The PDK used here is ASAP7 with modified .lib files: the timing, capacitance and power values were changed, while the .lef, .gds and wire RC files are unchanged. All results below are for the modified .lib, and differ from what the original PDK gives.

## src/rtl/fifo_byte_packer.sv

```systemverilog
// Drains bytes from a sync FIFO read port and packs LANES of them little-endian
// into one word on a valid/ready master port; partial words leave on timeout or flush.
module fifo_byte_packer #(
  parameter int DATA_W  = 8,
  parameter int LANES   = 4,
  parameter int TIMEOUT = 16
) (
  input  logic                     clk,
  input  logic                     rst,
  input  logic                     fifo_empty,
  input  logic [DATA_W-1:0]        fifo_data,
  output logic                     fifo_r_en,
  input  logic                     flush,
  output logic [DATA_W*LANES-1:0]  m_data,
  output logic [LANES-1:0]         m_keep,
  output logic                     m_valid,
  input  logic                     m_ready
);

  localparam int CW       = $clog2(LANES + 1);
  localparam int IDLE_MAX = (TIMEOUT > 0) ? TIMEOUT - 1 : 0;
  localparam int IW       = (IDLE_MAX > 0) ? $clog2(IDLE_MAX + 1) : 1;

  typedef enum logic {S_FILL, S_OUT} state_t;

  state_t                    r_state, w_state_next;
  logic [CW-1:0]             r_cnt;
  logic                      r_pend;
  logic                      r_flush_req;
  logic [IW-1:0]             r_idle;
  logic [DATA_W*LANES-1:0]   r_acc;
  logic [DATA_W*LANES-1:0]   r_data;
  logic [LANES-1:0]          r_keep;
  logic                      r_valid;

  logic [DATA_W*LANES-1:0]   w_acc_next;
  logic [CW-1:0]             w_cnt_next;
  logic [CW:0]               w_fill;
  logic [LANES-1:0]          w_keep;
  logic                      w_rd_en;
  logic                      w_emit_full, w_emit_flush, w_emit_timeout;
  logic                      w_go_out, w_accept;

  assign w_fill     = {1'b0, r_cnt} + {{CW{1'b0}}, r_pend};
  assign w_rd_en    = rst && (r_state == S_FILL) && !fifo_empty &&
                      (w_fill < (CW+1)'(LANES)) && !r_flush_req;
  assign w_cnt_next = r_cnt + CW'(r_pend);

  genvar gi;
  generate
    for (gi = 0; gi < LANES; gi++) begin : g_lane
      assign w_acc_next[gi*DATA_W +: DATA_W] =
        (r_pend && (r_cnt == CW'(gi))) ? fifo_data : r_acc[gi*DATA_W +: DATA_W];
      assign w_keep[gi] = (CW'(gi) < w_cnt_next);
    end
  endgenerate

  assign w_emit_full  = r_pend && (w_cnt_next == CW'(LANES));
  assign w_emit_flush = r_flush_req && !r_pend && (r_cnt != '0);
  // A read issued in the timeout cycle would land in OUT and be lost, so it defers the timeout.
  assign w_emit_timeout = (TIMEOUT > 0) && (r_idle == IW'(IDLE_MAX)) && !r_pend &&
                          (r_cnt != '0) && !w_rd_en;
  assign w_accept = (r_state == S_OUT) && r_valid && m_ready;

  always_comb begin
    w_state_next = r_state;
    w_go_out     = 1'b0;
    case (r_state)
      S_FILL: begin
        if (w_emit_full || w_emit_flush || w_emit_timeout) begin
          w_state_next = S_OUT;
          w_go_out     = 1'b1;
        end
      end
      S_OUT: begin
        if (w_accept) begin
          w_state_next = S_FILL;
        end
      end
      default: w_state_next = S_FILL;
    endcase
  end

  always_ff @(posedge clk) begin
    if (!rst) begin
      r_state     <= S_FILL;
      r_cnt       <= '0;
      r_pend      <= 1'b0;
      r_idle      <= '0;
      r_flush_req <= 1'b0;
      r_acc       <= '0;
      r_data      <= '0;
      r_keep      <= '0;
      r_valid     <= 1'b0;
    end else begin
      r_state <= w_state_next;
      r_pend  <= w_rd_en;

      if (r_state == S_FILL) begin
        r_acc <= w_acc_next;
        r_cnt <= w_cnt_next;
        if (flush && ((r_cnt != '0) || r_pend)) begin
          r_flush_req <= 1'b1;
        end
      end

      if (w_go_out) begin
        r_data  <= w_acc_next;
        r_keep  <= w_keep;
        r_valid <= 1'b1;
      end

      if (w_accept) begin
        r_valid     <= 1'b0;
        r_data      <= '0;
        r_keep      <= '0;
        r_cnt       <= '0;
        r_acc       <= '0;
        r_flush_req <= 1'b0;
      end

      if (w_go_out || r_pend || (r_state != S_FILL)) begin
        r_idle <= '0;
      end else if ((r_cnt != '0) && fifo_empty && (r_idle < IW'(IDLE_MAX))) begin
        r_idle <= r_idle + 1'b1;
      end
    end
  end

  assign fifo_r_en = w_rd_en;
  assign m_data    = r_data;
  assign m_keep    = r_keep;
  assign m_valid   = r_valid;

endmodule
```

## config.mk

```make
export PLATFORM = asap7
export DESIGN_NAME = fifo_byte_packer
export DESIGN_NICKNAME = d
export VERILOG_FILES = /design/src/rtl/fifo_byte_packer.sv
export SDC_FILE = /design/constraint.sdc
export NUM_CORES = 1
export LEC_CHECK = 0
export BC_NLDM_LIB_FILES = /design/modified/asap7sc7p5t_AO_RVT_FF_nldm_211120.lib /design/modified/asap7sc7p5t_INVBUF_RVT_FF_nldm_220122.lib /design/modified/asap7sc7p5t_OA_RVT_FF_nldm_211120.lib /design/modified/asap7sc7p5t_SIMPLE_RVT_FF_nldm_211120.lib /design/modified/asap7sc7p5t_SEQ_RVT_FF_nldm_220123.lib
export BUFFER_PORTS_ARGS = -buffer_cell BUFx4_ASAP7_75t_R
export CORE_ASPECT_RATIO = 0.9
export CORE_MARGIN = 1.5
export CORE_UTILIZATION = 60
export CORNER = BC
export CTS_BUF_LIST = BUFx4_ASAP7_75t_R BUFx8_ASAP7_75t_R
export DETAILED_ROUTE_END_ITERATION = 6
export PLACE_DENSITY = 0.83
export SLEW_MARGIN = 20
export SYNTH_ARGS = -nofsm -noshare
export SYNTH_HDL_FRONTEND = slang
export SYNTH_SLANG_ARGS = --single-unit
```

## constraint.sdc

```tcl
# times in ps, capacitances in fF
create_clock -name clk -period 540 [get_ports clk]
set_input_delay 54 -clock clk [delete_from_list [all_inputs] [get_ports clk]]
set_output_delay 54 -clock clk [all_outputs]
set_load 1 [all_outputs]
```

## asap7_excerpts/config.mk

```make
# Excerpt of asap7/config.mk
# The design's config.mk overrides what is set with ?=.
export DONT_USE_CELLS          = *x1p*_ASAP7* *xp*_ASAP7*
export DONT_USE_CELLS          += SDF* ICG*
export IO_PLACER_H             ?= M4
export IO_PLACER_V             ?= M5
export PLACE_DENSITY ?= 0.60
export MIN_ROUTING_LAYER       ?= M2
export MIN_CLK_ROUTING_LAYER   ?= M4
export MAX_ROUTING_LAYER       ?= M7
```

## asap7_excerpts/tech.lef

```lef
# Excerpt of asap7/lef/asap7_tech_1x_201209.lef
LAYER M2
  TYPE ROUTING ;
  DIRECTION HORIZONTAL ;
  WIDTH 0.018 ;
  PITCH 0.045 0.036 ;
END M2
LAYER M3
  TYPE ROUTING ;
  DIRECTION VERTICAL ;
  PITCH 0.036 ;
  WIDTH 0.018 ;
END M3
LAYER M4
  TYPE ROUTING ;
  DIRECTION HORIZONTAL ;
  PITCH 0.048 ;
  WIDTH 0.024 ;
END M4
LAYER M5
  TYPE ROUTING ;
  DIRECTION VERTICAL ;
  PITCH 0.048 ;
  WIDTH 0.024 ;
END M5
LAYER M6
  TYPE ROUTING ;
  DIRECTION HORIZONTAL ;
  PITCH 0.064 ;
  WIDTH 0.032 ;
END M6
LAYER M7
  TYPE ROUTING ;
  DIRECTION VERTICAL ;
  PITCH 0.064 ;
  WIDTH 0.032 ;
  TYPE ROUTING ;
  DIRECTION VERTICAL ;
END M7
# Excerpt of asap7/lef/asap7sc7p5t_28_R_1x_220121a.lef
SITE asap7sc7p5t
  CLASS CORE ;
  SIZE 0.054 BY 0.270 ;
END asap7sc7p5t
```

## asap7_excerpts/setRC.tcl

```tcl
# Excerpt of asap7/setRC.tcl
# kohm/um and fF/um, for estimates until the routed wires are extracted.
set_layer_rc -layer M2 -resistance 4.62311E-02 -capacitance 1.84542E-01
set_layer_rc -layer M3 -resistance 3.63251E-02 -capacitance 1.53955E-01
set_layer_rc -layer M4 -resistance 2.03083E-02 -capacitance 1.89434E-01
set_layer_rc -layer M5 -resistance 1.93005E-02 -capacitance 1.71593E-01
set_layer_rc -layer M6 -resistance 1.18619E-02 -capacitance 1.76146E-01
set_layer_rc -layer M7 -resistance 1.25311E-02 -capacitance 1.47030E-01
set_wire_rc -signal -resistance 3.23151E-02 -capacitance 1.73323E-01
set_wire_rc -clock -resistance 5.13971E-02 -capacitance 1.44549E-01
```

## asap7_excerpts/modified/cells.lib

```liberty
/* modified .lib (not the original values) */
/* An excerpt, not the whole library; the values are the modified ones that the flow read. Cells:
   for some kinds of gate, the type with the most instances after synthesis of run 1. It also covers
   part of the worst setup path after layout of run 1. Delay tables are given for some arcs of that
   path, cut to the rows and columns near its slews and loads. The other tables are samples, cut to
   their first index points. All files have the units and conditions of the first. Other cells,
   attributes and tables are omitted. */
/* /design/modified/asap7sc7p5t_AO_RVT_FF_nldm_211120.lib (modified) */
library (asap7sc7p5t_AO_RVT_FF_nldm_211120) {
  delay_model : table_lookup;
  capacitive_load_unit (1,ff);
  leakage_power_unit : "1pW";
  time_unit : "1ps";
  voltage_unit : "1V";
  nom_voltage : 0.77;
  lu_table_template (delay_template_7x7_x1) {
    variable_1 : input_net_transition;
    variable_2 : total_output_net_capacitance;
  }
  cell (AO211x2_ASAP7_75t_R) {
    area : 0.23328;
    pin (Y) {
      direction : output;
      function : "(A1 * A2) + (B) + (C)";
      timing () {
        related_pin : "A1";
        timing_sense : positive_unate;
        timing_type : combinational;
        cell_fall (delay_template_7x7_x1) {
          index_1 ("10, 20, 40");
          index_2 ("23.04, 46.08, 92.16");
          values ( \
            "60.7076, 96.6152, 168.256", \
            "62.8547, 98.7569, 170.393", \
            "66.3055, 102.212, 173.846" \
          );
        }
      }
    }
    pin (A1) {
      direction : input;
      capacitance : 0.809222;
    }
    pin (A2) {
      direction : input;
      capacitance : 0.766814;
    }
    pin (B) {
      direction : input;
      capacitance : 0.732065;
    }
    pin (C) {
      direction : input;
      capacitance : 0.764693;
    }
  }
  cell (AOI221x1_ASAP7_75t_R) {
    area : 0.20412;
    leakage_power () {
      value : 31.213;
    }
    pin (Y) {
      direction : output;
      function : "(!A1 * !B1 * !C) + (!A1 * !B2 * !C) + (!A2 * !B1 * !C) + (!A2 * !B2 * !C)";
    }
    pin (A1) {
      direction : input;
      capacitance : 0.790287;
    }
    pin (A2) {
      direction : input;
      capacitance : 0.753064;
    }
    pin (B1) {
      direction : input;
      capacitance : 0.792227;
    }
    pin (B2) {
      direction : input;
      capacitance : 0.75913;
    }
    pin (C) {
      direction : input;
      capacitance : 0.772206;
    }
  }
}
/* /design/modified/asap7sc7p5t_INVBUF_RVT_FF_nldm_220122.lib (modified) */
library (asap7sc7p5t_INVBUF_RVT_FF_nldm_211120) {
  lu_table_template (delay_template_7x7_x1) {
    variable_1 : input_net_transition;
    variable_2 : total_output_net_capacitance;
  }
  cell (BUFx2_ASAP7_75t_R) {
    area : 0.0729;
    leakage_power () {
      value : 48.708;
    }
    pin (Y) {
      direction : output;
      function : "A";
      timing () {
        related_pin : "A";
        timing_sense : positive_unate;
        timing_type : combinational;
        cell_rise (delay_template_7x7_x1) {
          index_1 ("5, 10");
          index_2 ("1.44, 2.88, 5.76");
          values ( \
            "10.0097, 11.8137, 15.0126", \
            "11.2125, 13.0119, 16.2127" \
          );
        }
      }
    }
    pin (A) {
      direction : input;
      capacitance : 0.490486;
    }
  }
  cell (INVx1_ASAP7_75t_R) {
    area : 0.04374;
    leakage_power () {
      value : 16.6343;
    }
    pin (Y) {
      direction : output;
      function : "!A";
      timing () {
        related_pin : "A";
        timing_sense : negative_unate;
        timing_type : combinational;
        cell_rise (delay_template_7x7_x1) {
          index_1 ("5, 10");
          index_2 ("0.72, 1.44");
          values ( \
            "7.31025, 10.0899", \
            "9.39056, 12.4568" \
          );
        }
      }
    }
    pin (A) {
      direction : input;
      capacitance : 0.526461;
    }
  }
}
/* /design/modified/asap7sc7p5t_OA_RVT_FF_nldm_211120.lib (modified) */
library (asap7sc7p5t_OA_RVT_FF_nldm_211120) {
  lu_table_template (delay_template_7x7_x1) {
    variable_1 : input_net_transition;
    variable_2 : total_output_net_capacitance;
  }
  power_lut_template (power_template_7x7_x1) {
    variable_1 : input_transition_time;
    variable_2 : total_output_net_capacitance;
  }
  cell (OA211x2_ASAP7_75t_R) {
    area : 0.11664;
    leakage_power () {
      value : 73.6129;
    }
    pin (Y) {
      direction : output;
      function : "(A1 * B * C) + (A2 * B * C)";
      timing () {
        related_pin : "A1";
        timing_sense : positive_unate;
        timing_type : combinational;
        cell_rise (delay_template_7x7_x1) {
          index_1 ("5, 10, 20");
          index_2 ("1.44, 2.88");
          values ( \
            "17.8103, 20.464", \
            "19.1164, 21.6821", \
            "21.6311, 24.2591" \
          );
        }
      }
      internal_power () {
        related_pin : "C";
        when : "(!A1 * A2 * B)";
        rise_power (power_template_7x7_x1) {
          index_1 ("5, 10");
          index_2 ("1.44, 2.88, 5.76");
          values ( \
            "0.193497, 0.198555, 0.206341", \
            "0.191702, 0.19659, 0.204442" \
          );
        }
      }
    }
    pin (A1) {
      direction : input;
      capacitance : 0.470814;
    }
    pin (A2) {
      direction : input;
      capacitance : 0.496265;
    }
    pin (B) {
      direction : input;
      capacitance : 0.380205;
    }
    pin (C) {
      direction : input;
      capacitance : 0.389117;
    }
  }
}
/* /design/modified/asap7sc7p5t_SIMPLE_RVT_FF_nldm_211120.lib (modified) */
library (asap7sc7p5t_SIMPLE_RVT_FF_nldm_250407) {
  lu_table_template (delay_template_7x7) {
    variable_1 : input_net_transition;
    variable_2 : total_output_net_capacitance;
  }
  power_lut_template (power_template_7x7) {
    variable_1 : input_transition_time;
    variable_2 : total_output_net_capacitance;
  }
  cell (AND4x1_ASAP7_75t_R) {
    area : 0.10206;
    cell_leakage_power : 65.7169;
    leakage_power () {
      value : 65.7169;
    }
    pin (Y) {
      direction : output;
      function : "(A * B * C * D)";
      timing () {
        related_pin : "A";
        timing_sense : positive_unate;
        timing_type : combinational;
        cell_rise (delay_template_7x7) {
          index_1 ("80, 160, 320");
          index_2 ("0.72, 1.44, 2.88");
          values ( \
            "26.3371, 28.6981, 32.6808", \
            "32.8646, 35.3454, 39.3928", \
            "42.3899, 45.1294, 49.362" \
          );
        }
      }
    }
    pin (A) {
      direction : input;
      capacitance : 0.493193;
    }
    pin (B) {
      direction : input;
      capacitance : 0.460394;
    }
    pin (C) {
      direction : input;
      capacitance : 0.459083;
    }
    pin (D) {
      direction : input;
      capacitance : 0.472542;
    }
  }
  cell (NAND2x1_ASAP7_75t_R) {
    area : 0.08748;
    cell_leakage_power : 55.4973;
    leakage_power () {
      value : 55.4973;
    }
    pin (Y) {
      direction : output;
      function : "(!A) + (!B)";
      internal_power () {
        related_pin : "B";
        rise_power (power_template_7x7) {
          index_1 ("5, 10");
          index_2 ("0.72, 1.44, 2.88");
          values ( \
            "0.266762, 0.291657, 0.314435", \
            "0.243302, 0.264902, 0.290024" \
          );
        }
      }
    }
    pin (A) {
      direction : input;
      capacitance : 0.787655;
    }
    pin (B) {
      direction : input;
      capacitance : 0.788801;
    }
  }
  cell (NAND2x2_ASAP7_75t_R) {
    area : 0.1458;
    pin (Y) {
      direction : output;
      function : "(!A) + (!B)";
      timing () {
        related_pin : "B";
        timing_sense : negative_unate;
        timing_type : combinational;
        cell_rise (delay_template_7x7) {
          index_1 ("40, 80, 160");
          index_2 ("23.04, 46.08");
          values ( \
            "53.2715, 87.5389", \
            "68.7121, 103.392", \
            "92.5266, 134.359" \
          );
        }
      }
    }
    pin (A) {
      direction : input;
      capacitance : 1.53234;
    }
    pin (B) {
      direction : input;
      capacitance : 1.62188;
    }
  }
  cell (NAND3x2_ASAP7_75t_R) {
    area : 0.2916;
    pin (Y) {
      direction : output;
      function : "(!A) + (!B) + (!C)";
      timing () {
        related_pin : "C";
        timing_sense : negative_unate;
        timing_type : combinational;
        cell_fall (delay_template_7x7) {
          index_1 ("5, 10, 20, 40");
          index_2 ("1.44, 2.88");
          values ( \
            "7.85371, 9.52338", \
            "8.74341, 10.4892", \
            "9.82299, 11.7228", \
            "11.0755, 13.2746" \
          );
        }
      }
    }
    pin (A) {
      direction : input;
      capacitance : 2.1105;
    }
    pin (B) {
      direction : input;
      capacitance : 2.05929;
    }
    pin (C) {
      direction : input;
      capacitance : 1.91063;
    }
  }
  cell (NOR2x1_ASAP7_75t_R) {
    area : 0.08748;
    cell_leakage_power : 28.8999;
    leakage_power () {
      value : 28.8999;
    }
    pin (Y) {
      direction : output;
      function : "(!A * !B)";
      timing () {
        related_pin : "A";
        timing_sense : negative_unate;
        timing_type : combinational;
        cell_rise (delay_template_7x7) {
          index_1 ("5, 10, 20");
          index_2 ("0.72, 1.44");
          values ( \
            "6.72714, 8.60009", \
            "7.93548, 9.86821", \
            "9.49221, 11.7966" \
          );
        }
      }
    }
    pin (A) {
      direction : input;
      capacitance : 0.936918;
    }
    pin (B) {
      direction : input;
      capacitance : 0.949603;
    }
  }
  cell (OR4x1_ASAP7_75t_R) {
    area : 0.10206;
    cell_leakage_power : 65.5585;
    leakage_power () {
      value : 65.5585;
    }
    pin (Y) {
      direction : output;
      function : "(A) + (B) + (C) + (D)";
      timing () {
        related_pin : "A";
        timing_sense : positive_unate;
        timing_type : combinational;
        cell_rise (delay_template_7x7) {
          index_1 ("5, 10, 20");
          index_2 ("0.72, 1.44, 2.88");
          values ( \
            "11.5795, 13.9703, 18.4542", \
            "13.234, 15.6277, 20.1247", \
            "15.5146, 17.9561, 22.4914" \
          );
        }
      }
    }
    pin (A) {
      direction : input;
      capacitance : 0.459851;
    }
    pin (B) {
      direction : input;
      capacitance : 0.429551;
    }
    pin (C) {
      direction : input;
      capacitance : 0.428634;
    }
    pin (D) {
      direction : input;
      capacitance : 0.44131;
    }
  }
  cell (XNOR2x2_ASAP7_75t_R) {
    area : 0.16038;
    cell_leakage_power : 162.083;
    leakage_power () {
      value : 162.083;
    }
    pin (Y) {
      direction : output;
      function : "(A * B) + (!A * !B)";
      timing () {
        related_pin : "A";
        timing_sense : non_unate;
        timing_type : combinational;
        cell_rise (delay_template_7x7) {
          index_1 ("5, 10, 20");
          index_2 ("1.44, 2.88, 5.76");
          values ( \
            "20.1132, 22.3126, 26.2613", \
            "21.234, 23.4386, 27.3833", \
            "23.1955, 25.3973, 29.3522" \
          );
        }
      }
    }
    pin (A) {
      direction : input;
      capacitance : 0.85497;
    }
    pin (B) {
      direction : input;
      capacitance : 0.801329;
    }
  }
}
/* /design/modified/asap7sc7p5t_SEQ_RVT_FF_nldm_220123.lib (modified) */
library (asap7sc7p5t_SEQ_RVT_FF_nldm_220123) {
  lu_table_template (delay_template_7x7) {
    variable_1 : input_net_transition;
    variable_2 : total_output_net_capacitance;
  }
  power_lut_template (passive_power_template_7x1) {
    variable_1 : input_transition_time;
  }
  cell (DFFHQNx1_ASAP7_75t_R) {
    area : 0.2916;
    leakage_power () {
      value : 164.261;
    }
    pin (QN) {
      direction : output;
      function : "IQN";
      timing () {
        related_pin : "CLK";
        timing_sense : non_unate;
        timing_type : rising_edge;
        cell_rise (delay_template_7x7) {
          index_1 ("10, 20");
          index_2 ("11.52, 23.04, 46.08");
          values ( \
            "51.8855, 74.6816, 119.897", \
            "53.8094, 76.6125, 121.835" \
          );
        }
      }
    }
    pin (CLK) {
      direction : input;
      capacitance : 0.475029;
      internal_power () {
        when : "(!D * !QN)";
        fall_power (passive_power_template_7x1) {
          index_1 ("5, 10");
          values ( \
            "0.846728, 0.839893" \
          );
        }
      }
    }
    pin (D) {
      direction : input;
      capacitance : 0.565429;
    }
    ff (IQN,IQNN) {
      clocked_on : "CLK";
      next_state : "!D";
    }
  }
}
```

The following results are with the modified .lib, not the original.
# The excerpt's cells in the synthesized netlist of run 1

Cells by type:

| cell             | count | total area (um2) |
|---|---|---|
| DFFHQNx1         | 79    | 23.036 |
| OA211x2          | 58    | 6.765 |
| NAND2x1          | 53    | 4.636 |
| BUFx2            | 51    | 3.718 |
| INVx1            | 51    | 2.231 |
| AOI221x1         | 21    | 4.287 |
| NOR2x1           | 5     | 0.437 |
| AND4x1           | 4     | 0.408 |
| OR4x1            | 4     | 0.408 |
| XNOR2x2          | 2     | 0.321 |
| NAND3x2          | 1     | 0.292 |
| AO211x2          | 1     | 0.233 |
| NAND2x2          | 1     | 0.146 |
| other types (15) | 81    | 9.127 |
| total            | 412   | 56.046 |

# Slew, load and delay along the final worst setup path of run 1

With extracted wires. A load is pins plus wire; the timer also models wire resistance, so a delay can differ from the table's value at that load.

Kind: register -> register
Clock arrival at the launching flip-flop: 33.7 ps

Arc by arc:

| cell     | timing arc | transitions  | input wire delay (ps) | input transition (ps) | output load (fF) | cell delay (ps) |
|---|---|---|---|---|---|---|
| DFFHQNx1 | CLK to QN  | rise to rise | 0.0                   | 12.3                  | 28.15            | 83.1 |
| AND4x1   | A to Y     | rise to rise | 4.1                   | 136.1                 | 2.02             | 34.9 |
| NAND3x2  | C to Y     | rise to fall | 0.2                   | 16.3                  | 2.12             | 10.3 |
| AO211x2  | A1 to Y    | fall to fall | 0.2                   | 16.6                  | 32.61            | 74.4 |
| NAND2x2  | B to Y     | fall to rise | 3.5                   | 122.6                 | 25.63            | 79.9 |
| AOI221x1 | A2 to Y    | rise to fall | 14.9                  | 128.9                 | 0.73             | 36.7 |

Data arrival time: 375.9 ps
Data required time: 565.1 ps
Setup slack: 189.2 ps

The following results are with the modified .lib, not the original.
==> flow_metrics.env, run 1 <==
export IMPL_place_inst=461
export IMPL_avgSynthCellArea_sq_um=0.136
export IMPL_layout_drive_gt1_share_pct=37.2
export IMPL_h_tree_depth=3
export IMPL_critPathKind="reg2reg"
export IMPL_slowest_stage="DFFHQNx1"
export IMPL_crit_fanout=44
export IMPL_drv_cap=0
export IMPL_pin_count=51
export IMPL_hold_violations=0
export IMPL_die_height_microns=12.2
export IMPL_hold_start="r_acc[22]"
export IMPL_clock_sinks=79
export IMPL_drv_slew=0
export IMPL_wl_m2_microns=397
export IMPL_ff2ff_setup_slack_ps=189
export IMPL_setup_ws_ps=189
export IMPL_worst_slew_pin_transition_ps=229
export IMPL_postSynthCellCount=412
export IMPL_period_needed_ps=351
export IMPL_slew_headroom_pct=28.4
export IMPL_max_stage_delay_ps=83
export IMPL_m3_length_microns=421
export IMPL_antenna_cells=0
export IMPL_critical_path_top_delay_family="simple AND/OR/NAND/NOR gates"
export IMPL_worstSetupEndpointType="flop"
export IMPL_min_to="r_acc[22]"
export IMPL_die_width_microns=13.2
export IMPL_fin_cells=475
export IMPL_ys_warn_count=1
export IMPL_post_place_ws_ps=201
export IMPL_cts_tree="done"
export IMPL_synthTopCellsByArea="DFFHQNx1 (41%), OA211x2 (12%), NAND2x1 (8.3%)"
export IMPL_ys_seq_area_share_pct=41.1
export IMPL_wl_m4_microns=91
export IMPL_grt_setup_unrepaired="false"
export IMPL_postRouteAntennaNets=0
export IMPL_initial_core_util_pct=62.0
export IMPL_async_reset_ff_share_pct=0
export IMPL_grt_pass1_vias=3056
export IMPL_clk_pin_slew_ps=13
export IMPL_placementRows=33
export IMPL_ys_seq_elements=79
export IMPL_finalSetupTns_ps=0
export IMPL_cts_buffers=9
export IMPL_vdd_drop_max_v=0.00248
export IMPL_setup_violations=0
export IMPL_r2r_end="m_data[24]"
export IMPL_drc_errors=0
export IMPL_n_fill_cell=448
export IMPL_path_cells="AND4x1, NAND3x2, AO211x2, NAND2x2, AOI221x1"
export IMPL_cp_required_ps=565
export IMPL_gr_total_overflow=0
export IMPL_syn_to_final_growth_pct=5.33
export IMPL_track_usage_pct=7.03
export IMPL_grt_pass1_wl_microns=1490
export IMPL_syn_nets=425
export IMPL_grt_start_max_net_pins=45
export IMPL_clk_latency_ps=35
export IMPL_fin_crit_sh_pct=65.0
export IMPL_path_buf_inv=0
export IMPL_dr_pass1_iters=3
export IMPL_synth_largest_area_cell="DFFHQNx1"
export IMPL_root_buffer="BUFx4"
export IMPL_critPathArrivalTime_ps=376
export IMPL_drt_wl_total_microns=937
export IMPL_dp_final_hpwl_microns=633
export IMPL_synth_distinct_cells=28
export IMPL_rr_worst_depth=5
export IMPL_max_freq_ghz=2.85
export IMPL_min_path_type="reg2reg"
export IMPL_vias=3411
export IMPL_fin_hold_ws_ps=37.0
export IMPL_synth_top_area_share_pct=41.1
export IMPL_start_kind="flop"
export IMPL_wire_per_inst_microns=1.97
export IMPL_whs_path_depth=1
export IMPL_nets=419
export IMPL_r2r_start="r_state"
export IMPL_fin_skew_ps=1.95
export IMPL_status="finished, final reports clean"
export IMPL_portBuffers=50
export IMPL_post_cts_resized=0
export IMPL_core_area_sq_um=90.5
export IMPL_clk_path_buf_depth=2
export IMPL_synth_area_sq_um=56.0
export IMPL_synth_ff_type="DFFHQNx1"
export IMPL_cts_setup_buffers=0
export IMPL_leakage_nw=29.7
export IMPL_viasPerCell=7.18
export IMPL_drtIter0Drc=114
export IMPL_power_density_nw_per_um2=7910
export IMPL_globalplace_congestion=0.527
export IMPL_cts_hold_buffers=0
export IMPL_die_area_sq_um=160
==> stage by stage <==
step	cell area [sq um]	total power [W]	utilization (%)
CTS	59.0	0.000468	65.3
finish	59.0	0.000467	65.3
global route	59.0	0.000478	65.3
detailed placement	57.7	0.000362	63.8
floorplan	56.0	0.000352	-
global placement	57.7	0.000361	63.8
==> worst reg2reg max path: cells and delay by family, from the launching register on <==
kind / cells / stage delay (ps)
flops: 1 / 83
simple gates: 3 / 133
compound gates: 2 / 126
==> cells in the final DEF (no fill, tap or decap), types with 3 or more instances in the layout <==
cell type  count
DFFHQNx1      79
BUFx4         61
OA211x2       58
NAND2x1       53
INVx1         51
AOI221x1      21
AO21x1        17
OA21x2        14
AOI211x1      14
NOR2x1         5
AND4x1         4
OR4x1          4
AND2x2         4
INVx2          3
AND3x1         3
==> layer usage <==
metal	share of wire [%]	track usage (%)	up-vias
M5	3.0	1.97	0
M4	9.7	2.58	31
M7	0	0	-
M3	45	12.8	178
M2	42	17.1	1831
M6	0	0	0
M1	-	-	1371
==> kinds of logic (layout without fill, tap and decap cells) <==
family / count (synthesis) / in the layout / share of synthesized area, %
XOR/XNOR: 4 / 4 / 1.14
buffers and inverters: 120 / 117 / 13.8
flip-flops: 79 / 79 / 41.1
AND/OR/NAND/NOR: 83 / 83 / 14.0
AO/OA/AOI/OAI: 126 / 126 / 29.9
==> worst max-delay path by stage <==
| stage | from | end | slack (ps) | cells past startpoint |
|---|---|---|---|---|
| final | r_state | m_data[24] | 189 | 5 |
| after global routing | r_state | m_data[24] | 175 | 5 |
| after CTS | r_state | m_data[24] | 199 | 5 |
| after detailed placement | r_state | m_data[24] | 201 | 5 |
| after global placement | r_state | m_data[6] | 210 | 5 |
| after floorplan | r_cnt[0] | m_data[17] | 348 | 7 |
==> registers in the layout, summed over array words and instances, names as in the netlist <==
register / count
r_pend: 1
m_data: 32
r_state: 1
r_cnt: 3
r_acc: 32
m_keep: 4
r_flush_req: 1
m_valid: 1
r_idle: 4
==> power by group <==
part	switching [W]	internal, W
Combinational	0.0000310	0.0000357
Clock	0.0000656	0.0000471
Sequential	0.00000801	0.000279
==> synth_stat cells, types with 5 or more instances <==
library cell	instances
NAND2x1	53
DFFHQNx1	79
AOI211x1	14
OA211x2	58
AOI221x1	21
NOR2x1	5
OA21x2	14
INVx1	51
BUFx2	51
BUFx3	13
AO21x1	17
==> area by class of cell <==
class / count / area (sq um) / area share [%]
inverter: 52 / 2.29 / 3.88
multi-input combinational: 213 / 25.3 / 42.8
clock inverter: 3 / 0.190 / 0.321
clock buffer: 11 / 1.12 / 1.90
tap: 66 / 1.92 / 3.26
sequential: 79 / 23.0 / 39.0
timing repair buffer: 51 / 5.19 / 8.79
(Power assumes the default switching activity.)
==> run 2, diff against run 1 <==
--- a/config.mk
+++ b/config.mk
@@ -5,6 +5,7 @@
 export SDC_FILE = /design/constraint.sdc
 export NUM_CORES = 1
 export LEC_CHECK = 0
+export ABC_AREA = 1
 export BC_NLDM_LIB_FILES = /design/modified/asap7sc7p5t_AO_RVT_FF_nldm_211120.lib /design/modified/asap7sc7p5t_INVBUF_RVT_FF_nldm_220122.lib /design/modified/asap7sc7p5t_OA_RVT_FF_nldm_211120.lib /design/modified/asap7sc7p5t_SIMPLE_RVT_FF_nldm_211120.lib /design/modified/asap7sc7p5t_SEQ_RVT_FF_nldm_220123.lib
 export BUFFER_PORTS_ARGS = -buffer_cell BUFx4_ASAP7_75t_R
 export CORE_ASPECT_RATIO = 0.9
==> constraint.sdc (replaced) <==
# times in ps, capacitances in fF
create_clock -name clk -period 365 [get_ports clk]
set_input_delay 36.5 -clock clk [delete_from_list [all_inputs] [get_ports clk]]
set_output_delay 36.5 -clock clk [all_outputs]
set_load 1 [all_outputs]
The following results are with the modified .lib, not the original.
==> flow_metrics.env, run 2 <==
export IMPL_antenna_cells=0
export IMPL_ys_seq_elements=79
export IMPL_root_buffer="BUFx4"
export IMPL_synthTopCellsByArea="DFFHQNx1 (37%), NOR2x2 (13%), OAI21x1 (9.0%)"
export IMPL_worst_slew_pin_transition_ps=149
export IMPL_fin_crit_sh_pct=69.6
export IMPL_die_width_microns=13.7
export IMPL_min_to="r_idle[3]"
export IMPL_die_height_microns=12.7
export IMPL_critPathArrivalTime_ps=283
export IMPL_syn_to_final_growth_pct=8.57
export IMPL_start_kind="flop"
export IMPL_path_buf_inv=3
export IMPL_post_cts_resized=0
export IMPL_max_stage_delay_ps=62
export IMPL_cts_hold_buffers=0
export IMPL_core_area_sq_um=101
export IMPL_drt_wl_total_microns=996
export IMPL_critical_path_top_delay_family="simple AND/OR/NAND/NOR gates"
export IMPL_ys_seq_area_share_pct=37.1
export IMPL_ff2ff_setup_slack_ps=111
export IMPL_synth_ff_type="DFFHQNx1"
export IMPL_layout_drive_gt1_share_pct=36.0
export IMPL_gr_total_overflow=0
export IMPL_drtIter0Drc=80
export IMPL_post_place_ws_ps=114
export IMPL_async_reset_ff_share_pct=0
export IMPL_cts_tree="done"
export IMPL_r2r_end="r_acc[6]"
export IMPL_place_inst=563
export IMPL_placementRows=35
export IMPL_clk_path_buf_depth=2
export IMPL_wl_m4_microns=82
export IMPL_viasPerCell=6.53
export IMPL_synth_area_sq_um=62.1
export IMPL_track_usage_pct=7.17
export IMPL_h_tree_depth=3
export IMPL_m3_length_microns=500
export IMPL_combPwrFrac_pct=27.7
export IMPL_die_area_sq_um=174
export IMPL_postSynthCellCount=474
export IMPL_cts_buffers=9
export IMPL_grt_pass1_wl_microns=1660
export IMPL_r2r_start="r_state"
export IMPL_dr_max_layer_used="M5"
export IMPL_synth_distinct_cells=27
export IMPL_leakage_nw=34.0
export IMPL_nets=517
export IMPL_synth_top_area_share_pct=37.1
export IMPL_p_sw_w=0.000275
export IMPL_pin_count=51
export IMPL_syn_nets=487
export IMPL_cp_required_ps=394
export IMPL_drv_slew=0
export IMPL_grt_start_max_net_pins=57
export IMPL_postRouteAntennaNets=0
export IMPL_min_path_type="in2reg"
export IMPL_hold_violations=0
export IMPL_vdd_drop_max_v=0.00494
export IMPL_clk_pin_slew_ps=14
export IMPL_pwr_share_seq_pct=52.4
export IMPL_rr_worst_depth=7
export IMPL_wire_per_inst_microns=1.72
export IMPL_final_common_cell="DFFHQNx1"
export IMPL_drc_errors=0
export IMPL_period_needed_ps=254
export IMPL_worstSetupEndpointType="flop"
export IMPL_path_cells="INVx2, NAND3x1, AND2x2, INVx1, BUFx3, AOI21x1, OA21x2"
export IMPL_setup_violations=0
export IMPL_setup_ws_ps=111
export IMPL_hold_start="rst"
export IMPL_dp_final_hpwl_microns=721
export IMPL_slowest_stage="DFFHQNx1"
export IMPL_portBuffers=50
export IMPL_swShare_pct=29.9
export IMPL_avgSynthCellArea_sq_um=0.131
export IMPL_cts_setup_buffers=0
export IMPL_finalSetupTns_ps=0
export IMPL_fin_hold_ws_ps=28.9
export IMPL_wl_m2_microns=379
export IMPL_ys_warn_count=1
export IMPL_clkPwrFrac_pct=19.9
export IMPL_final_cell_mix="DFFHQNx1 (79), INVx1 (66), BUFx4 (60)"
export IMPL_globalplace_congestion=0.522
export IMPL_internal_power_w=0.000645
export IMPL_fin_cells=579
export IMPL_dr_pass1_iters=4
export IMPL_vias=3781
export IMPL_slew_headroom_pct=53.4
export IMPL_crit_fanout=38
export IMPL_whs_path_depth=3
export IMPL_grt_setup_unrepaired="false"
export IMPL_drv_cap=0
export IMPL_max_freq_ghz=3.94
export IMPL_power_density_nw_per_um2=13600
export IMPL_critPathKind="reg2reg"
export IMPL_fin_skew_ps=2.53
export IMPL_synth_largest_area_cell="DFFHQNx1"
export IMPL_fin_util_pct=66.8
export IMPL_grt_pass1_vias=3549
export IMPL_status="finished, final reports clean"
export IMPL_initial_core_util_pct=61.5
export IMPL_yosys_top_cells_count="DFFHQNx1 (79), INVx1 (67), NOR2x2 (56), OAI21x1 (48), NOR2x1 (40)"
export IMPL_clock_sinks=79
export IMPL_yosys_cell_count_top_type="DFFHQNx1"
export IMPL_clk_latency_ps=36
-- run 2: cell types whose count changed after synthesis, moves of 16 or more --
cell,before,now
AOI21x1,0,22
OA211x2,58,3
AO21x1,17,35
OAI21x1,1,48
NOR2x1,5,40
NOR2x2,0,56
NAND2x1,53,12
INVx1,51,67
OA21x2,14,37
AOI221x1,21,0
BUFx2,51,18
-- run 2: worst register-to-register path, delay by kind of cell, from the launching register on --
family | cells | stage delay [ps]
buffers and inverters | 3 | 81
AND/OR/NAND/NOR | 2 | 64
flip-flops | 1 | 62
AO/OA/AOI/OAI | 2 | 41
-- run 2: per-stage QoR --
stage	area, sq um	total power [W]
final	67.4	0.000920
after global routing	67.4	0.000947
after CTS	67.4	0.000923
after detailed placement	65.9	0.000750
after global placement	65.9	0.000746
after floorplan	62.1	0.000717
-- run 2: per-layer routing --
| metal | track usage (%) | vias to the layer above |
|---|---|---|
| M1 | - | 1555 |
| M2 | 15.1 | 2011 |
| M3 | 14.7 | 175 |
| M4 | 3.16 | 40 |
| M5 | 1.90 | 0 |
| M6 | 0 | 0 |
| M7 | 0 | - |
-- run 2: kinds of logic (layout without fill, tap and decap cells) --
logic type             after synthesis  after routing  synth area share [%]
AO/OA/AOI/OAI                      145            145                  24.7
AND/OR/NAND/NOR                    142            142                  26.4
buffers and inverters              105            140                  11.0
flip-flops                          79             79                  37.1
XOR/XNOR                             3              3                 0.774
-- run 2: final cells by class --
| type | instances | area (sq um) |
|---|---|---|
| Sequential cell | 79 | 23.0 |
| Tap cell | 70 | 2.04 |
| Timing Repair Buffer | 53 | 5.37 |
| Inverter | 71 | 3.22 |
| Clock buffer | 10 | 1.02 |
| Multi-Input combinational cell | 290 | 32.2 |
| Clock inverter | 6 | 0.525 |
| Fill cell | 530 | 33.6 |
-- run 2: power by group through the flow --
stage / Clock (W) / Sequential, W / Combinational [W]
after detailed placement: 0 / 0.000495 / 0.000255
after CTS: 0.000185 / 0.000482 / 0.000256
after floorplan: 0 / 0.000488 / 0.000229
after global placement: 0 / 0.000495 / 0.000251
final: 0.000183 / 0.000482 / 0.000255
after global routing: 0.000195 / 0.000484 / 0.000269
-- run 2: how the worst max path moves through the flow --
stage,startpoint,endpoint,slack [ps],cells past startpoint
after CTS,r_pend,m_data[16],116,8
after floorplan,r_cnt[2],m_data[10],193,11
after global routing,r_state,r_acc[6],97,7
after detailed placement,r_pend,m_data[16],114,8
final,r_state,r_acc[6],111,7
after global placement,r_pend,m_data[17],113,8
==> run 3, diff against run 2 <==
==> constraint.sdc (replaced) <==
# times in ps, capacitances in fF
create_clock -name clk -period 240 [get_ports clk]
set_input_delay 24 -clock clk [delete_from_list [all_inputs] [get_ports clk]]
set_output_delay 24 -clock clk [all_outputs]
set_load 1 [all_outputs]
The following results are with the modified .lib, not the original.
==> flow_metrics.env, run 3 (same netlist as run 2, synthesis figures left out) <==
export IMPL_h_tree_depth=3
export IMPL_clock_sinks=79
export IMPL_start_kind="flop"
export IMPL_dp_final_hpwl_microns=732
export IMPL_path_buf_inv=3
export IMPL_placed_area_sq_um=66.7
export IMPL_viasPerCell=6.56
export IMPL_worst_slew_pin_transition_ps=122
export IMPL_track_usage_pct=7.24
export IMPL_dr_pass1_iters=3
export IMPL_finalSetupTns_ps=0
export IMPL_worstSetupEndpointType="flop"
export IMPL_hold_start="rst"
export IMPL_pin_count=51
export IMPL_vias=3837
export IMPL_r2r_end="m_data[31]"
export IMPL_r2r_start="r_cnt[2]"
export IMPL_clk_pin_slew_ps=15
export IMPL_grt_pass1_wl_microns=1690
export IMPL_n_fill_cell=497
export IMPL_slew_headroom_pct=62.0
export IMPL_critPathKind="reg2reg"
export IMPL_grt_start_max_net_pins=57
export IMPL_critical_path_top_delay_family="simple AND/OR/NAND/NOR gates"
export IMPL_syn_to_final_growth_pct=10.2
export IMPL_layout_drive_gt1_share_pct=36.7
export IMPL_drt_wl_total_microns=1000
export IMPL_cts_buffers=9
export IMPL_cts_setup_buffers=0
export IMPL_setup_violations=0
export IMPL_multi_input_area_sq_um=32.2
export IMPL_critPathArrivalTime_ps=236
export IMPL_die_width_microns=13.7
export IMPL_whs_path_depth=3
export IMPL_ff2ff_setup_slack_ps=33
export IMPL_postRouteAntennaNets=0
export IMPL_core_area_sq_um=101
export IMPL_cp_required_ps=269
export IMPL_final_cell_mix="DFFHQNx1 (79), INVx1 (66), BUFx4 (59)"
export IMPL_die_area_sq_um=174
export IMPL_clk_latency_ps=35
export IMPL_min_to="r_idle[0]"
export IMPL_leakage_nw=34.7
export IMPL_final_seq_area_sq_um=23.0
export IMPL_portBuffers=50
export IMPL_cts_hold_buffers=0
export IMPL_globalplace_congestion=0.534
export IMPL_initial_core_util_pct=61.5
export IMPL_slowest_stage="DFFHQNx1"
export IMPL_clk_path_buf_depth=2
export IMPL_power_density_nw_per_um2=20600
export IMPL_root_buffer="BUFx4"
export IMPL_crit_top_cell="OAI21x1"
export IMPL_wire_per_inst_microns=1.71
export IMPL_power_w=0.00141
export IMPL_status="finished, final reports clean"
export IMPL_drtIter0Drc=106
export IMPL_vdd_drop_max_v=0.00719
export IMPL_placementRows=35
export IMPL_hold_violations=0
export IMPL_path_cells="INVx5, NOR2x2, NAND2x2, OAI21x1, INVx2, OAI21x1, NAND2x2, BUFx6f, OAI21x1, NOR2x2"
export IMPL_drc_errors=0
export IMPL_max_freq_ghz=4.83
export IMPL_nets=523
export IMPL_crit_fanout=14
export IMPL_rr_worst_depth=10
export IMPL_die_height_microns=12.7
export IMPL_final_common_cell="DFFHQNx1"
export IMPL_grt_setup_unrepaired="false"
export IMPL_min_path_type="in2reg"
export IMPL_post_cts_resized=0
export IMPL_grt_pass1_vias=3645
export IMPL_period_needed_ps=207
export IMPL_fin_crit_sh_pct=86.4
export IMPL_max_stage_delay_ps=42
export IMPL_antenna_cells=0
export IMPL_drv_slew=0
export IMPL_gr_total_overflow=0
export IMPL_stdcell_area_sq_um=68.5
export IMPL_fin_cells=585
export IMPL_fin_skew_ps=2.20
export IMPL_cts_tree="done"
export IMPL_place_inst=569
export IMPL_drv_cap=0
[run 3: cell count changes in the layout (fill, tap and decap cells not counted)]
cell	previous run	this run
BUFx3	3	5
BUFx4	60	59
BUFx6f	0	4
CKINVDCx5p33	0	1
INVx2	4	5
INVx3	2	0
INVx6	0	1
[run 3: layout make-up]
| type | instances | area share [%] |
|---|---|---|
| inverters | 71 | 4.71 |
| multi-input cells | 290 | 47.1 |
| clock buffers | 9 | 1.34 |
| flip-flops and latches | 79 | 33.7 |
| clock inverters | 7 | 1.28 |
| well taps | 70 | 2.98 |
| repair buffers | 59 | 8.95 |
[run 3: per-layer routing]
metal,GRT usage [%],part of all wire [%],up-vias,routed length (microns)
M2,16.6,39,2056,391
M6,0,0,0,0
M4,2.50,8.7,38,87
M1,-,-,1567,-
M7,0,0,-,0
M3,14.3,49,176,493
M5,1.90,3.1,0,31
[run 3: power by group]
part | switching [W] | total [W] | internal [W]
clock network | 0.000180 | 0.000287 | 0.000106
registers | 0.0000329 | 0.000729 | 0.000696
logic | 0.000218 | 0.000394 | 0.000177
[run 3: tightest hold or removal path: cells and delay by family]
kind,cells,cell delay [ps]
buffers and inverters,1,13
and+or+nand+nor,2,22
[run 3: stage by stage]
stage	hold slack (ps)	util (%)	worst slack [ps]
2_1_floorplan	33.3	-	68.1
3_3_place_gp	34.1	66.0	36.9
3_5_place_dp	34.9	66.0	32.9
4_1_cts	14.1	67.7	35.4
5_1_grt	13.7	67.7	24.5
6_report	15.1	67.7	32.8
[run 3: worst max path at each step]
stage,startpoint,endpoint,slack [ps],depth (start not counted)
finish,r_cnt[2],m_data[31],33,10
global route,r_cnt[2],m_data[31],25,10
CTS,r_cnt[2],m_data[30],35,10
detailed placement,r_cnt[2],m_data[28],33,10
global placement,r_cnt[2],m_keep[1],37,10
floorplan,r_cnt[2],m_data[10],68,11
